File: src/rtl/alu_cmd_sequencer_if.sv
// Signal bundle between alu_cmd_sequencer and its environment: the command
// channel, the response channel, the ALU operand/result wires and the
// architectural flag register. Optional feature macro: ALU_SEQ_STICKY_OVF_EN
// adds StickyV / ClearSticky.
//
// Handshake rule for both channels: a transfer happens at a rising clk edge
// where valid && ready are both 1. The source holds its payload stable while
// valid is high and ready is low, and valid never depends combinationally on
// ready.
interface alu_cmd_sequencer_if #(
  parameter int WIDTH = 4
);
  logic             CmdValid;
  logic             CmdReady;
  logic [WIDTH-1:0] CmdA;
  logic [WIDTH-1:0] CmdB;
  logic [1:0]       CmdOp;
  logic [3:0]       CmdCond;
  logic [1:0]       CmdFlagWrite;
  logic [WIDTH-1:0] A;
  logic [WIDTH-1:0] B;
  logic [1:0]       ALUControl;
  logic [WIDTH-1:0] Result;
  logic [3:0]       ALUFlags;
  logic             RspValid;
  logic             RspReady;
  logic [WIDTH-1:0] RspResult;
  logic [3:0]       RspFlags;
  logic             RspExec;
  logic [3:0]       Flags;
`ifdef ALU_SEQ_STICKY_OVF_EN
  logic             StickyV;
  logic             ClearSticky;

  modport master (
    input  CmdValid, CmdA, CmdB, CmdOp, CmdCond, CmdFlagWrite,
    input  Result, ALUFlags, RspReady, ClearSticky,
    output CmdReady, A, B, ALUControl,
    output RspValid, RspResult, RspFlags, RspExec, Flags, StickyV
  );

  modport slave (
    output CmdValid, CmdA, CmdB, CmdOp, CmdCond, CmdFlagWrite,
    output Result, ALUFlags, RspReady, ClearSticky,
    input  CmdReady, A, B, ALUControl,
    input  RspValid, RspResult, RspFlags, RspExec, Flags, StickyV
  );
`else
  modport master (
    input  CmdValid, CmdA, CmdB, CmdOp, CmdCond, CmdFlagWrite,
    input  Result, ALUFlags, RspReady,
    output CmdReady, A, B, ALUControl,
    output RspValid, RspResult, RspFlags, RspExec, Flags
  );

  modport slave (
    output CmdValid, CmdA, CmdB, CmdOp, CmdCond, CmdFlagWrite,
    output Result, ALUFlags, RspReady,
    input  CmdReady, A, B, ALUControl,
    input  RspValid, RspResult, RspFlags, RspExec, Flags
  );
`endif
endinterface

File: src/rtl/alu_cmd_sequencer.sv
// Sequential front end for a combinational ALU. Accepts one command, drives
// the ALU from registers for one settle cycle, captures Result/ALUFlags,
// conditionally updates the NZCV register and returns the result.
// Optional feature macro: ALU_SEQ_STICKY_OVF_EN (sticky overflow bit).
// state_dbg exposes the FSM state: 0 IDLE, 1 EXEC, 2 RESP.
module alu_cmd_sequencer #(
  parameter int WIDTH = 4
) (
  input  logic                clk,
  input  logic                reset_n,
  alu_cmd_sequencer_if.master bus,
  output logic [1:0]          state_dbg
);

  typedef enum logic [1:0] {
    IDLE = 2'd0,
    EXEC = 2'd1,
    RESP = 2'd2
  } state_t;

  state_t     state;
  logic [3:0] cond_q;
  logic [1:0] fw_q;
  logic       cond_ex;
  logic       accept;

  // ARM condition evaluation against flags {N,Z,C,V}.
  function automatic logic cond_pass(input logic [3:0] c, input logic [3:0] f);
    logic n, z, cf, v;
    n  = f[3];
    z  = f[2];
    cf = f[1];
    v  = f[0];
    case (c)
      4'b0000: cond_pass = z;
      4'b0001: cond_pass = !z;
      4'b0010: cond_pass = cf;
      4'b0011: cond_pass = !cf;
      4'b0100: cond_pass = n;
      4'b0101: cond_pass = !n;
      4'b0110: cond_pass = v;
      4'b0111: cond_pass = !v;
      4'b1000: cond_pass = cf && !z;
      4'b1001: cond_pass = !cf || z;
      4'b1010: cond_pass = (n == v);
      4'b1011: cond_pass = (n != v);
      4'b1100: cond_pass = !z && (n == v);
      4'b1101: cond_pass = z || (n != v);
      4'b1110: cond_pass = 1'b1;
      default: cond_pass = 1'b0;
    endcase
  endfunction

  // Ready in IDLE, or in RESP when the response is leaving on this edge.
  assign bus.CmdReady = (state == IDLE) || ((state == RESP) && bus.RspReady);
  assign accept       = bus.CmdValid && bus.CmdReady;
  assign cond_ex      = cond_pass(cond_q, bus.Flags);
  assign state_dbg    = state;

  // Control FSM with registered ALU drive, response and flag registers.
  always_ff @(posedge clk or negedge reset_n) begin
    if (!reset_n) begin
      state          <= IDLE;
      bus.A          <= '0;
      bus.B          <= '0;
      bus.ALUControl <= 2'b00;
      cond_q         <= 4'b0000;
      fw_q           <= 2'b00;
      bus.RspValid   <= 1'b0;
      bus.RspResult  <= '0;
      bus.RspFlags   <= 4'b0000;
      bus.RspExec    <= 1'b0;
      bus.Flags      <= 4'b0000;
    end else begin
      case (state)
        IDLE: begin
          if (accept) begin
            bus.A          <= bus.CmdA;
            bus.B          <= bus.CmdB;
            bus.ALUControl <= bus.CmdOp;
            cond_q         <= bus.CmdCond;
            fw_q           <= bus.CmdFlagWrite;
            state          <= EXEC;
          end
        end
        EXEC: begin
          bus.RspResult <= bus.Result;
          bus.RspFlags  <= bus.ALUFlags;
          bus.RspExec   <= cond_ex;
          bus.RspValid  <= 1'b1;
          if (cond_ex && fw_q[1]) bus.Flags[3:2] <= bus.ALUFlags[3:2];
          if (cond_ex && fw_q[0]) bus.Flags[1:0] <= bus.ALUFlags[1:0];
          state <= RESP;
        end
        RESP: begin
          if (bus.RspReady) begin
            bus.RspValid <= 1'b0;
            if (accept) begin
              bus.A          <= bus.CmdA;
              bus.B          <= bus.CmdB;
              bus.ALUControl <= bus.CmdOp;
              cond_q         <= bus.CmdCond;
              fw_q           <= bus.CmdFlagWrite;
              state          <= EXEC;
            end else begin
              state <= IDLE;
            end
          end
        end
        default: state <= IDLE;
      endcase
    end
  end

`ifdef ALU_SEQ_STICKY_OVF_EN
  // Sticky overflow: set when V is written with 1; a set beats a clear.
  always_ff @(posedge clk or negedge reset_n) begin
    if (!reset_n) begin
      bus.StickyV <= 1'b0;
    end else if ((state == EXEC) && cond_ex && fw_q[0] && bus.ALUFlags[0]) begin
      bus.StickyV <= 1'b1;
    end else if (bus.ClearSticky) begin
      bus.StickyV <= 1'b0;
    end
  end
`endif

endmodule

File: src/flat_wrapper.sv
// flat-port wrapper written by rule: the top's interface ports become plain ports
module alu_cmd_sequencer_flat 
#(
  parameter int WIDTH = 4
)
  (clk, reset_n, state_dbg, bus_CmdValid, bus_CmdA, bus_CmdB, bus_CmdOp, bus_CmdCond, bus_CmdFlagWrite, bus_Result, bus_ALUFlags, bus_RspReady, bus_CmdReady, bus_A, bus_B, bus_ALUControl, bus_RspValid, bus_RspResult, bus_RspFlags, bus_RspExec, bus_Flags);
  alu_cmd_sequencer_if #(.WIDTH(WIDTH)) bus_i ();
  input  logic clk;
  input  logic reset_n;
  output logic [1:0] state_dbg;
  input wire logic [$bits(bus_i.CmdValid)-1:0] bus_CmdValid;
  input wire logic [$bits(bus_i.CmdA)-1:0] bus_CmdA;
  input wire logic [$bits(bus_i.CmdB)-1:0] bus_CmdB;
  input wire logic [$bits(bus_i.CmdOp)-1:0] bus_CmdOp;
  input wire logic [$bits(bus_i.CmdCond)-1:0] bus_CmdCond;
  input wire logic [$bits(bus_i.CmdFlagWrite)-1:0] bus_CmdFlagWrite;
  input wire logic [$bits(bus_i.Result)-1:0] bus_Result;
  input wire logic [$bits(bus_i.ALUFlags)-1:0] bus_ALUFlags;
  input wire logic [$bits(bus_i.RspReady)-1:0] bus_RspReady;
  output wire logic [$bits(bus_i.CmdReady)-1:0] bus_CmdReady;
  output wire logic [$bits(bus_i.A)-1:0] bus_A;
  output wire logic [$bits(bus_i.B)-1:0] bus_B;
  output wire logic [$bits(bus_i.ALUControl)-1:0] bus_ALUControl;
  output wire logic [$bits(bus_i.RspValid)-1:0] bus_RspValid;
  output wire logic [$bits(bus_i.RspResult)-1:0] bus_RspResult;
  output wire logic [$bits(bus_i.RspFlags)-1:0] bus_RspFlags;
  output wire logic [$bits(bus_i.RspExec)-1:0] bus_RspExec;
  output wire logic [$bits(bus_i.Flags)-1:0] bus_Flags;
  assign bus_i.CmdValid = bus_CmdValid;
  assign bus_i.CmdA = bus_CmdA;
  assign bus_i.CmdB = bus_CmdB;
  assign bus_i.CmdOp = bus_CmdOp;
  assign bus_i.CmdCond = bus_CmdCond;
  assign bus_i.CmdFlagWrite = bus_CmdFlagWrite;
  assign bus_i.Result = bus_Result;
  assign bus_i.ALUFlags = bus_ALUFlags;
  assign bus_i.RspReady = bus_RspReady;
  assign bus_CmdReady = bus_i.CmdReady;
  assign bus_A = bus_i.A;
  assign bus_B = bus_i.B;
  assign bus_ALUControl = bus_i.ALUControl;
  assign bus_RspValid = bus_i.RspValid;
  assign bus_RspResult = bus_i.RspResult;
  assign bus_RspFlags = bus_i.RspFlags;
  assign bus_RspExec = bus_i.RspExec;
  assign bus_Flags = bus_i.Flags;
  alu_cmd_sequencer #(.WIDTH(WIDTH)) u_core (.clk(clk), .reset_n(reset_n), .bus(bus_i), .state_dbg(state_dbg));
endmodule
File: config.mk
export PLATFORM = asap7
export DESIGN_NAME = alu_cmd_sequencer_flat
export DESIGN_NICKNAME = d
export VERILOG_FILES = /design/src/rtl/alu_cmd_sequencer_if.sv /design/src/rtl/alu_cmd_sequencer.sv /design/src/flat_wrapper.sv
export SDC_FILE = /design/constraint.sdc
export NUM_CORES = 1
export LEC_CHECK = 0
export BUFFER_PORTS_ARGS = -buffer_cell BUFx2_ASAP7_75t_R
export CORE_MARGIN = 0.5
export CORE_UTILIZATION = 55
export CORNER = TC
export CTS_CLUSTER_SIZE = 25
export DETAILED_ROUTE_END_ITERATION = 6
export GPL_ROUTABILITY_DRIVEN = 1
export GPL_TIMING_DRIVEN = 0
export PLACE_DENSITY = 0.88
export SYNTH_ARGS = -nofsm -noshare
export SYNTH_HDL_FRONTEND = slang
export SYNTH_SLANG_ARGS = --single-unit
File: constraint.sdc
# times in ps, capacitances in fF
create_clock -name clk -period 450 [get_ports clk]
set_input_delay 22.5 -clock clk [delete_from_list [all_inputs] [get_ports clk]]
set_output_delay 22.5 -clock clk [all_outputs]
set_load 2 [all_outputs]
* After elaboration in Yosys (flattened, before gate mapping) *
Cells that the tools add are included.

word-level totals
  bits in registers = 32
  bits of input ports = 28
  output and inout port bits = 27
  word-level logic and storage cells = 76

operators by class
  eq/ne operators = 20
  muxes and demuxes = 22
  reductions and logical operators = 22

operator list
  operator                                                                 count
  4-bit == test, second input constant                                     7
  4-bit 2-to-1 mux                                                         6
  4-bit case mux with 2 select lines                                       3
  4-bit by 3-bit == test with 1-bit output, second input constant          4
  1-bit case mux with 15 select lines                                      1
  2-bit 2-to-1 mux                                                         6
  2-bit AND reduction                                                      5
  4-bit by 2-bit == test with 1-bit output, second input constant          2
  2-bit case mux with 2 select lines                                       2
  1-bit logical AND                                                        6
  2-bit case mux with 3 select lines                                       1
  4-bit by 1-bit == test with 1-bit output, second input constant          1
  1-bit logical NOT                                                        4
  4-bit logical NOT                                                        1
  2-bit nonzero test                                                       2
  1-bit logical OR                                                         3
  2-bit by 1-bit == test with 1-bit output, second input constant          1
  2-bit == test, second input constant                                     1
  2-bit logical NOT                                                        1
  1-bit 2-to-1 mux                                                         2
  2-bit by 1-bit inequality test with 1-bit output, second input constant  1
  2-bit inequality test, second input constant                             1
  1-bit case mux with 2 select lines                                       1
  1-bit == test                                                            1
  1-bit inequality test                                                    1

* Longest topological paths before layout *
Gate-level depths: netlist of run 1.

  depth after elaboration = 7
  gate-level depth with buffers = 8
  gate-level depth less buffers = 6

* Worst setup path after synthesis of run 1 *
No wires, ideal clock.

  kind = register to register
  start = register u_core.bus.Flags[0] (netlist name)
  end = register u_core.bus.Flags[3] (netlist name)
  library setup time = 18.8 ps
  arrival time = 252.5 ps
  data required time = 431.2 ps
  slack = 178.6 ps
  stages on the path, launching flop included = 8
  buffers on the path = 1
  clock period less this slack = 271.4 ps
  path through = DFFASRHQNx1 -> XOR2x2 -> OR4x1 -> AO221x1 -> AO21x1 -> BUFx6f -> AOI21x1 -> OA21x2

between the ends
  cells in the longest elaborated chain, start to end = 5
  elaborated cells on any way between the ends = 8
  those cells by class = eq/ne: 2; mux: 1; reduce/logical: 5

ends and longest elaborated chain
  item                                                           RTL line                                          RTL
  1-bit inequality test / 1-bit == test (equally long branches)  -
  1-bit logical OR / 1-bit logical AND (equally long branches)   alu_cmd_sequencer.sv:48, alu_cmd_sequencer.sv:47
  1-bit case mux with 15 select lines *                          alu_cmd_sequencer.sv:34                           case (c)
  1-bit logical AND *                                            alu_cmd_sequencer.sv:91                           if (cond_ex && fw_q[1]) bus.Flags[3:2] <= bus.ALUFlags[3:2];
  2-bit AND reduction (no line) *                                -

Mark *: on every way between the ends. The rest lies on a longest branch, timed or not.
A chain may end at the register's enable or synchronous reset.

* Worst setup path in the final report of run 1 *
  start = register u_core.cond_q[1]
  end = register u_core.bus.Flags[3] (netlist name)

between the ends
  cells in the longest elaborated chain, start to end = 4
  elaborated cells on any way between the ends = 18
  those cells by class = eq/ne: 14; mux: 1; reduce/logical: 3

ends and longest elaborated chain
  item                                         RTL line                  RTL
  start, declared                              alu_cmd_sequencer.sv:22   logic [3:0] cond_q;
  start signal, assigned                       alu_cmd_sequencer.sv:81   cond_q <= bus.CmdCond;
  start signal, assigned                       alu_cmd_sequencer.sv:102  cond_q <= bus.CmdCond;
  4-bit == test, or another cell as far along  alu_cmd_sequencer.sv:34
  1-bit case mux with 15 select lines *        alu_cmd_sequencer.sv:34
  1-bit logical AND *                          alu_cmd_sequencer.sv:91
  2-bit AND reduction (no line) *              -

Marked as above.

==> results.py, run 1 <==
metrics = {
    "detailed_routing": {
        "wl_m3_um": 223,
        "first_pass_iters": 3,
        "drt-m2-wl_um": 134,
        "viasPerCell": 5.623,
        "wl_per_cell_um": 1.289,
        "drtIter0Drc": 24,
        "route.m4.wl_um": 41,
        "vias": 1850,
        "drc_errors": 0,
        "wirelength_um": 424,
        "ant_nets": 0,
    },
    "timing": {
        "hold_viol_final": 0,
        "slew_viol_final": 0,
        "finClkSkew_ps": 4.320,
        "timing.final.ws_setup_ps": 163.5,
        "slew_headroom": 0.5773,
        "rsz0062_at_grt": "no",
        "min_period_ps": 286.5,
        "clock.fmax_mhz": 3491,
        "worstMarginPinSlew_ps": 135.3,
        "tns_ps": 0,
        "fin_crit_sh": 0.6366,
        "setup_viol": 0,
    },
    "floorplan": {
        "initial_core_util": 0.5639,
        "num_rows": 24,
        "core_area_um2": 41.99,
        "die_h_um": 7.561,
        "ios": 55,
        "die_w_um": 7.561,
        "die_area_um2": 57.17,
    },
    "power": {
        "peakVddDrop_v": 0.002396,
        "leakagePower_nw": 20.79,
        "powerDensity_nw_per_um2": 10560,
    },
    "synth": {
        "ys_seq_elements": 32,
        "ys_warn_count": 1,
        "netlist_instances": 163,
        "synth.distinct_cells": 25,
        "netlist_area_um2": 23.68,
        "ys_seq_area_frac": 0.5123,
        "syn_area_per_cell_um2": 0.1453,
    },
    "place": {
        "place.gp.congestion": 0.4903,
        "dp_hpwl_um": 308.1,
        "place_ws_ps": 170.3,
        "portBuffers": 54,
        "dp_cells": 296,
    },
    "grt": {
        "grt_pass1_wl_um": 707,
        "grt_overflow": 0,
        "grt_max_degree": 33,
        "grt_usage": 0.09954,
        "grt_pass1_vias": 1787,
    },
    "setup_path": {
        "crit_start": "u_core.cond_q[1]",
        "ff2ff_path_depth": 6,
        "critPathMaxFanout": 7,
        "cpMaxStageDelayCell": "DFFASRHQNx1",
        "cp.arrival_ps": 320,
        "endpoint_kind": "flop",
        "worstSetupPathType": "flop to flop",
        "crit_chain": "AND2x2 -> AO21x1 -> NAND2x1 -> AND5x2 -> AO211x2 -> OA21x2",
        "slowest_delay_ps": 83,
        "worstPathRequired_ps": 484,
        "cp-start-kind": "flop",
        "timing.rr.start": "u_core.cond_q[1]",
    },
    "cts": {
        "cts_tree": "done",
        "root_buffer": "BUFx2",
        "cts_buffer_depth": 2,
        "ctsHtreeMaxLevel": 2,
        "cts_sinks": 32,
        "clkLatencyLatePin_ps": 50,
        "post-cts-setup-buffer-count": 0,
        "cts_buffers": 5,
        "clk_pin_slew_ps": 29,
    },
    "final_layout": {
        "final_cell_mix": "BUFx2 (92), DFFASRHQNx1 (32), TIEHIx1 (32)",
        "seqCellArea_um2": 12.13,
        "multi_input_area_um2": 9.375,
        "fillers": 192,
        "finish.utilization": 0.7830,
        "area_growth_pct": 38.85,
        "layout_commonest_cell": "BUFx2",
        "nets": 308,
        "layout-drive-gt1-share": 0.4199,
        "instances_no_fill": 329,
        "num_antenna_cells": 0,
    },
    "status": {
        "status": "complete, no violations",
    },
    "hold_path": {
        "min-delay-start": "bus_Result[3]",
        "min_path_cells": 3,
        "min_path_type": "primary input to flop",
    },
    "run": {
        "drv_cap": 0,
    },
}
==> Yosys cell counts (all sizes together) <==
cell	number	area, µm²
AOI21	3	0.3499
OR4	3	0.3062
OR3	3	0.2916
NAND3	1	0.1604
AND4	1	0.1166
XOR2	1	0.1604
OA31	1	0.2187
INV	30	1.341
BUF	9	0.7873
AND5	1	0.2916
DFFASRHQN	32	12.13
NOR2	17	1.487
AND3	11	0.9623
TIEHI	1	0.04374
AO221	1	0.1458
AO21	27	2.362
NAND2	7	0.6124
OA21	7	0.7144
AO211	4	0.9331
AND2	3	0.2624
==> kinds of logic (layout without fill, tap and decap cells) <==
| kind of cell | Yosys count | count (layout) | share of synthesized area |
|---|---|---|---|
| AOI/OAI and AO/OA | 43 | 43 | 0.1995 |
| buffers and inverters | 39 | 126 | 0.08990 |
| DFF | 32 | 32 | 0.5123 |
| xor gates and xnor gates | 1 | 1 | 0.006773 |
| and+or+nand+nor | 47 | 47 | 0.1897 |
| other | 1 | 32 | 0.001847 |
==> through the flow <==
stage / total power [W] / area [µm²] / hold slack [ps]
3_3_place_gp: 0.0002939 / 30.37 / 46.98
4_1_cts: 0.0003466 / 32.37 / 2.163
3_5_place_dp: 0.0002959 / 30.37 / 47.35
2_1_floorplan: 0.0002526 / 25.03 / 1.337
5_1_grt: 0.0003596 / 32.88 / 1.141
6_report: 0.0003473 / 32.88 / 3.633
==> flip-flops by register name, indices dropped and copies added, names as in the netlist <==
register	cells
u_core.fw_q	2
u_core.bus.RspValid	1
u_core.bus.B	4
u_core.bus.RspResult	4
u_core.bus.A	4
u_core.bus.RspExec	1
u_core.state_dbg	2
u_core.bus.Flags	4
u_core.bus.RspFlags	4
u_core.cond_q	4
u_core.bus.ALUControl	2
==> area by class of cell <==
cell class,count,share of cell area
Clock buffer,8,0.02084
Inverter,30,0.04080
Sequential cell,32,0.3690
Tie cell,32,0.04257
Buffer,9,0.02395
Tap cell,48,0.04257
Multi-Input combinational cell,91,0.2851
Timing Repair Buffer,79,0.1752
==> power breakdown <==
group / internal [W] / leakage [nW] / switching (W)
Combinational: 0.0000804 / 14.5 / 0.0000844
Sequential: 0.000114 / 5.54 / 0.0000183
Clock: 0.0000230 / 0.716 / 0.0000268
==> critical path, delay by kind of cell (launching register included) <==
kind / cells / cell delay (ps)
simple gates: 3 / 98
flops: 1 / 83
compound gates: 3 / 85
==> metal layers <==
| layer | global-route usage | share of wire |
|---|---|---|
| M7 | 0 | 0 |
| M6 | 0 | 0 |
| M2 | 0.1978 | 0.32 |
| M4 | 0.03486 | 0.097 |
| M5 | 0.05111 | 0.057 |
| M3 | 0.2046 | 0.53 |
==> repair_timing <==
action / 4_1_cts / 5_1_grt
gates resized for setup: 0 / 0
hold endpoints to repair: 49 / 7
hold buffers: 18 / 7
setup endpoints to repair: 0 / 0
==> final timing paths <==
| kind | end | slack [ps] |
|---|---|---|
| hold reg to reg | u_core.bus.RspValid | 58 |
| setup / recovery | u_core.bus.Flags[3] | 164 |
| hold / removal | u_core.bus.RspResult[3] | 4 |
| min in group asynchronous | u_core.bus.RspResult[3] | 6 |
| max in group asynchronous | u_core.cond_q[3] | 413 |
| setup reg to reg | u_core.bus.Flags[3] | 164 |
Note: power is estimated with default switching activity, not from simulation.
==> inputs of run 2 (changes only) <==
Settings changed: CORE_UTILIZATION 55 to 52, PLACE_DENSITY 0.88 to 0.85.
Clock period 450 ps to 290 ps, I/O delays scaled along.
==> results.py, run 2 (same netlist as run 1, synthesis figures left out) <==
metrics = {
    "place": {
        "place.gp.congestion": 0.4967,
        "placed_area_um2": 30.37,
        "portBuffers": 54,
        "place_ws_ps": 8.714,
        "dp_hpwl_um": 310.3,
    },
    "grt": {
        "grt_use_m2": 0.2165,
        "busiest_layer": "M3",
        "use_m3": 0.2237,
        "grt_overflow": 0,
        "grt_usage": 0.1059,
        "grt_pass1_wl_um": 767,
        "grt_pass1_vias": 1897,
        "use_m4": 0.02284,
        "grt_max_degree": 30,
    },
    "final_layout": {
        "area_growth_pct": 45.07,
        "seqCellArea_um2": 12.13,
        "layout-drive-gt1-share": 0.4585,
        "num_antenna_cells": 0,
        "nets": 328,
        "fillers": 211,
        "final_cell_mix": "BUFx2 (111), DFFASRHQNx1 (32), TIEHIx1 (32)",
        "layout_commonest_cell": "BUFx2",
        "multi_input_area_um2": 9.375,
        "fin_area_um2": 34.35,
    },
    "detailed_routing": {
        "wl_per_cell_um": 1.352,
        "vias": 1948,
        "ant_nets": 0,
        "viasPerCell": 5.582,
        "drc_errors": 0,
        "first_pass_iters": 2,
        "wirelength_um": 472,
        "drtIter0Drc": 38,
    },
    "power": {
        "leakagePower_nw": 22.19,
        "peakVddDrop_v": 0.003151,
        "powerDensity_nw_per_um2": 15910,
    },
    "setup_path": {
        "cp.arrival_ps": 319,
        "crit_chain": "XOR2x2 -> OR4x1 -> AO221x1 -> AO21x1 -> BUFx6f -> AOI21x1 -> OA21x2",
        "critPathMaxFanout": 7,
        "worstPathRequired_ps": 323,
        "cp-start-kind": "flop",
        "cpMaxStageDelayCell": "DFFASRHQNx1",
        "worstSetupPathType": "flop to flop",
        "slowest_delay_ps": 71,
        "endpoint_kind": "flop",
    },
    "cts": {
        "ctsHtreeMaxLevel": 2,
        "cts_buffer_depth": 2,
        "clkLatencyLatePin_ps": 50,
        "clk_pin_slew_ps": 28,
        "cts_buffers": 5,
        "cts_tree": "done",
        "cts_sinks": 32,
        "root_buffer": "BUFx2",
        "cts_resized": 0,
    },
    "timing": {
        "worstMarginPinSlew_ps": 124.1,
        "rsz0062_at_grt": "yes",
        "min_period_ps": 285.8,
        "slew_viol_final": 0,
        "setup_viol": 0,
        "finClkSkew_ps": 4.185,
        "clock.fmax_mhz": 3499,
        "hold_viol_final": 0,
        "fin_crit_sh": 0.9855,
        "hold_ws_ps": 3.250,
        "slew_headroom": 0.6123,
        "timing.final.ws_setup_ps": 4.197,
    },
    "floorplan": {
        "die_area_um2": 60.02,
        "initial_core_util": 0.5457,
        "ios": 55,
        "die_h_um": 7.747,
        "die_w_um": 7.747,
        "core_area_um2": 43.39,
        "num_rows": 24,
    },
    "hold_path": {
        "min_path_type": "primary input to flop",
    },
    "status": {
        "status": "complete, no violations",
    },
    "run": {
        "drv_cap": 0,
    },
}
-- run 2: changes by cell type in the layout (fill, tap and decap cells not counted), sizes merged --
| cell | previous run | this run |
|---|---|---|
| BUF | 96 | 116 |
-- run 2: layout make-up --
cell class              count  share of cell area
plain buffers               9             0.02292
inverters                  30             0.03905
flip-flops and latches     32              0.3531
multi-input cells          91              0.2729
repair buffers             99              0.2105
well taps                  48             0.04075
tie cells                  32             0.04075
clock buffers               8             0.01995
-- run 2: repair_timing --
| item | CTS | global route |
|---|---|---|
| hold buffers | 44 | 0 |
| hold endpoints to repair | 62 | 0 |
| setup buffers | 0 | 1 |
| setup endpoints to repair | 0 | 5 |
-- run 2: path summary, 6_finish.rpt --
check / start / endpoint / slack (ps) / depth (start not counted)
min in group asynchronous: reset_n / u_core.bus.RspResult[1] / 9 / 3
hold / removal: bus_RspReady / u_core.state_dbg[1] / 3 / 4
setup reg to reg: u_core.bus.Flags[3] / u_core.bus.Flags[1] / 4 / 7
hold reg to reg: u_core.bus.RspValid / u_core.bus.RspValid / 57 / 1
setup / recovery: u_core.bus.Flags[3] / u_core.bus.Flags[1] / 4 / 7
max in group asynchronous: reset_n / u_core.bus.RspExec / 208 / 4
-- run 2: where the power goes --
part	internal [W]	switching, W
Clock	0.0000357	0.0000404
Combinational	0.000129	0.000136
Sequential	0.000177	0.0000282
Total	0.000342	0.000204
-- run 2: per-layer routing --
| metal | vias up | wire [µm] | share of wire |
|---|---|---|---|
| M1 | 766 | - | - |
| M2 | 1010 | 150 | 0.32 |
| M3 | 127 | 249 | 0.53 |
| M4 | 45 | 34 | 0.072 |
| M6 | 0 | 0 | 0 |
| M5 | 0 | 37 | 0.078 |
| M7 | - | 0 | 0 |
-- run 2: per-stage QoR --
step / setup TNS (ps) / std cells / total power [W] / util
after floorplan: 0 / 194 / 0.0003920 / -
after global placement: 0 / 296 / 0.0004562 / 0.6999
after detailed placement: 0 / 296 / 0.0004594 / 0.6999
after CTS: 0 / 348 / 0.0005438 / 0.7897
after global routing: -3.177 / 349 / 0.0005641 / 0.7917
final: 0 / 349 / 0.0005465 / 0.7917
-- run 2: worst max-delay path, delay by kind of cell (launching register included) --
family          cells  cell delay (ps)
compound gates      4               96
simple gates        1               43
buf+inv             1               23
xor+xnor            1               37
flops               1               71
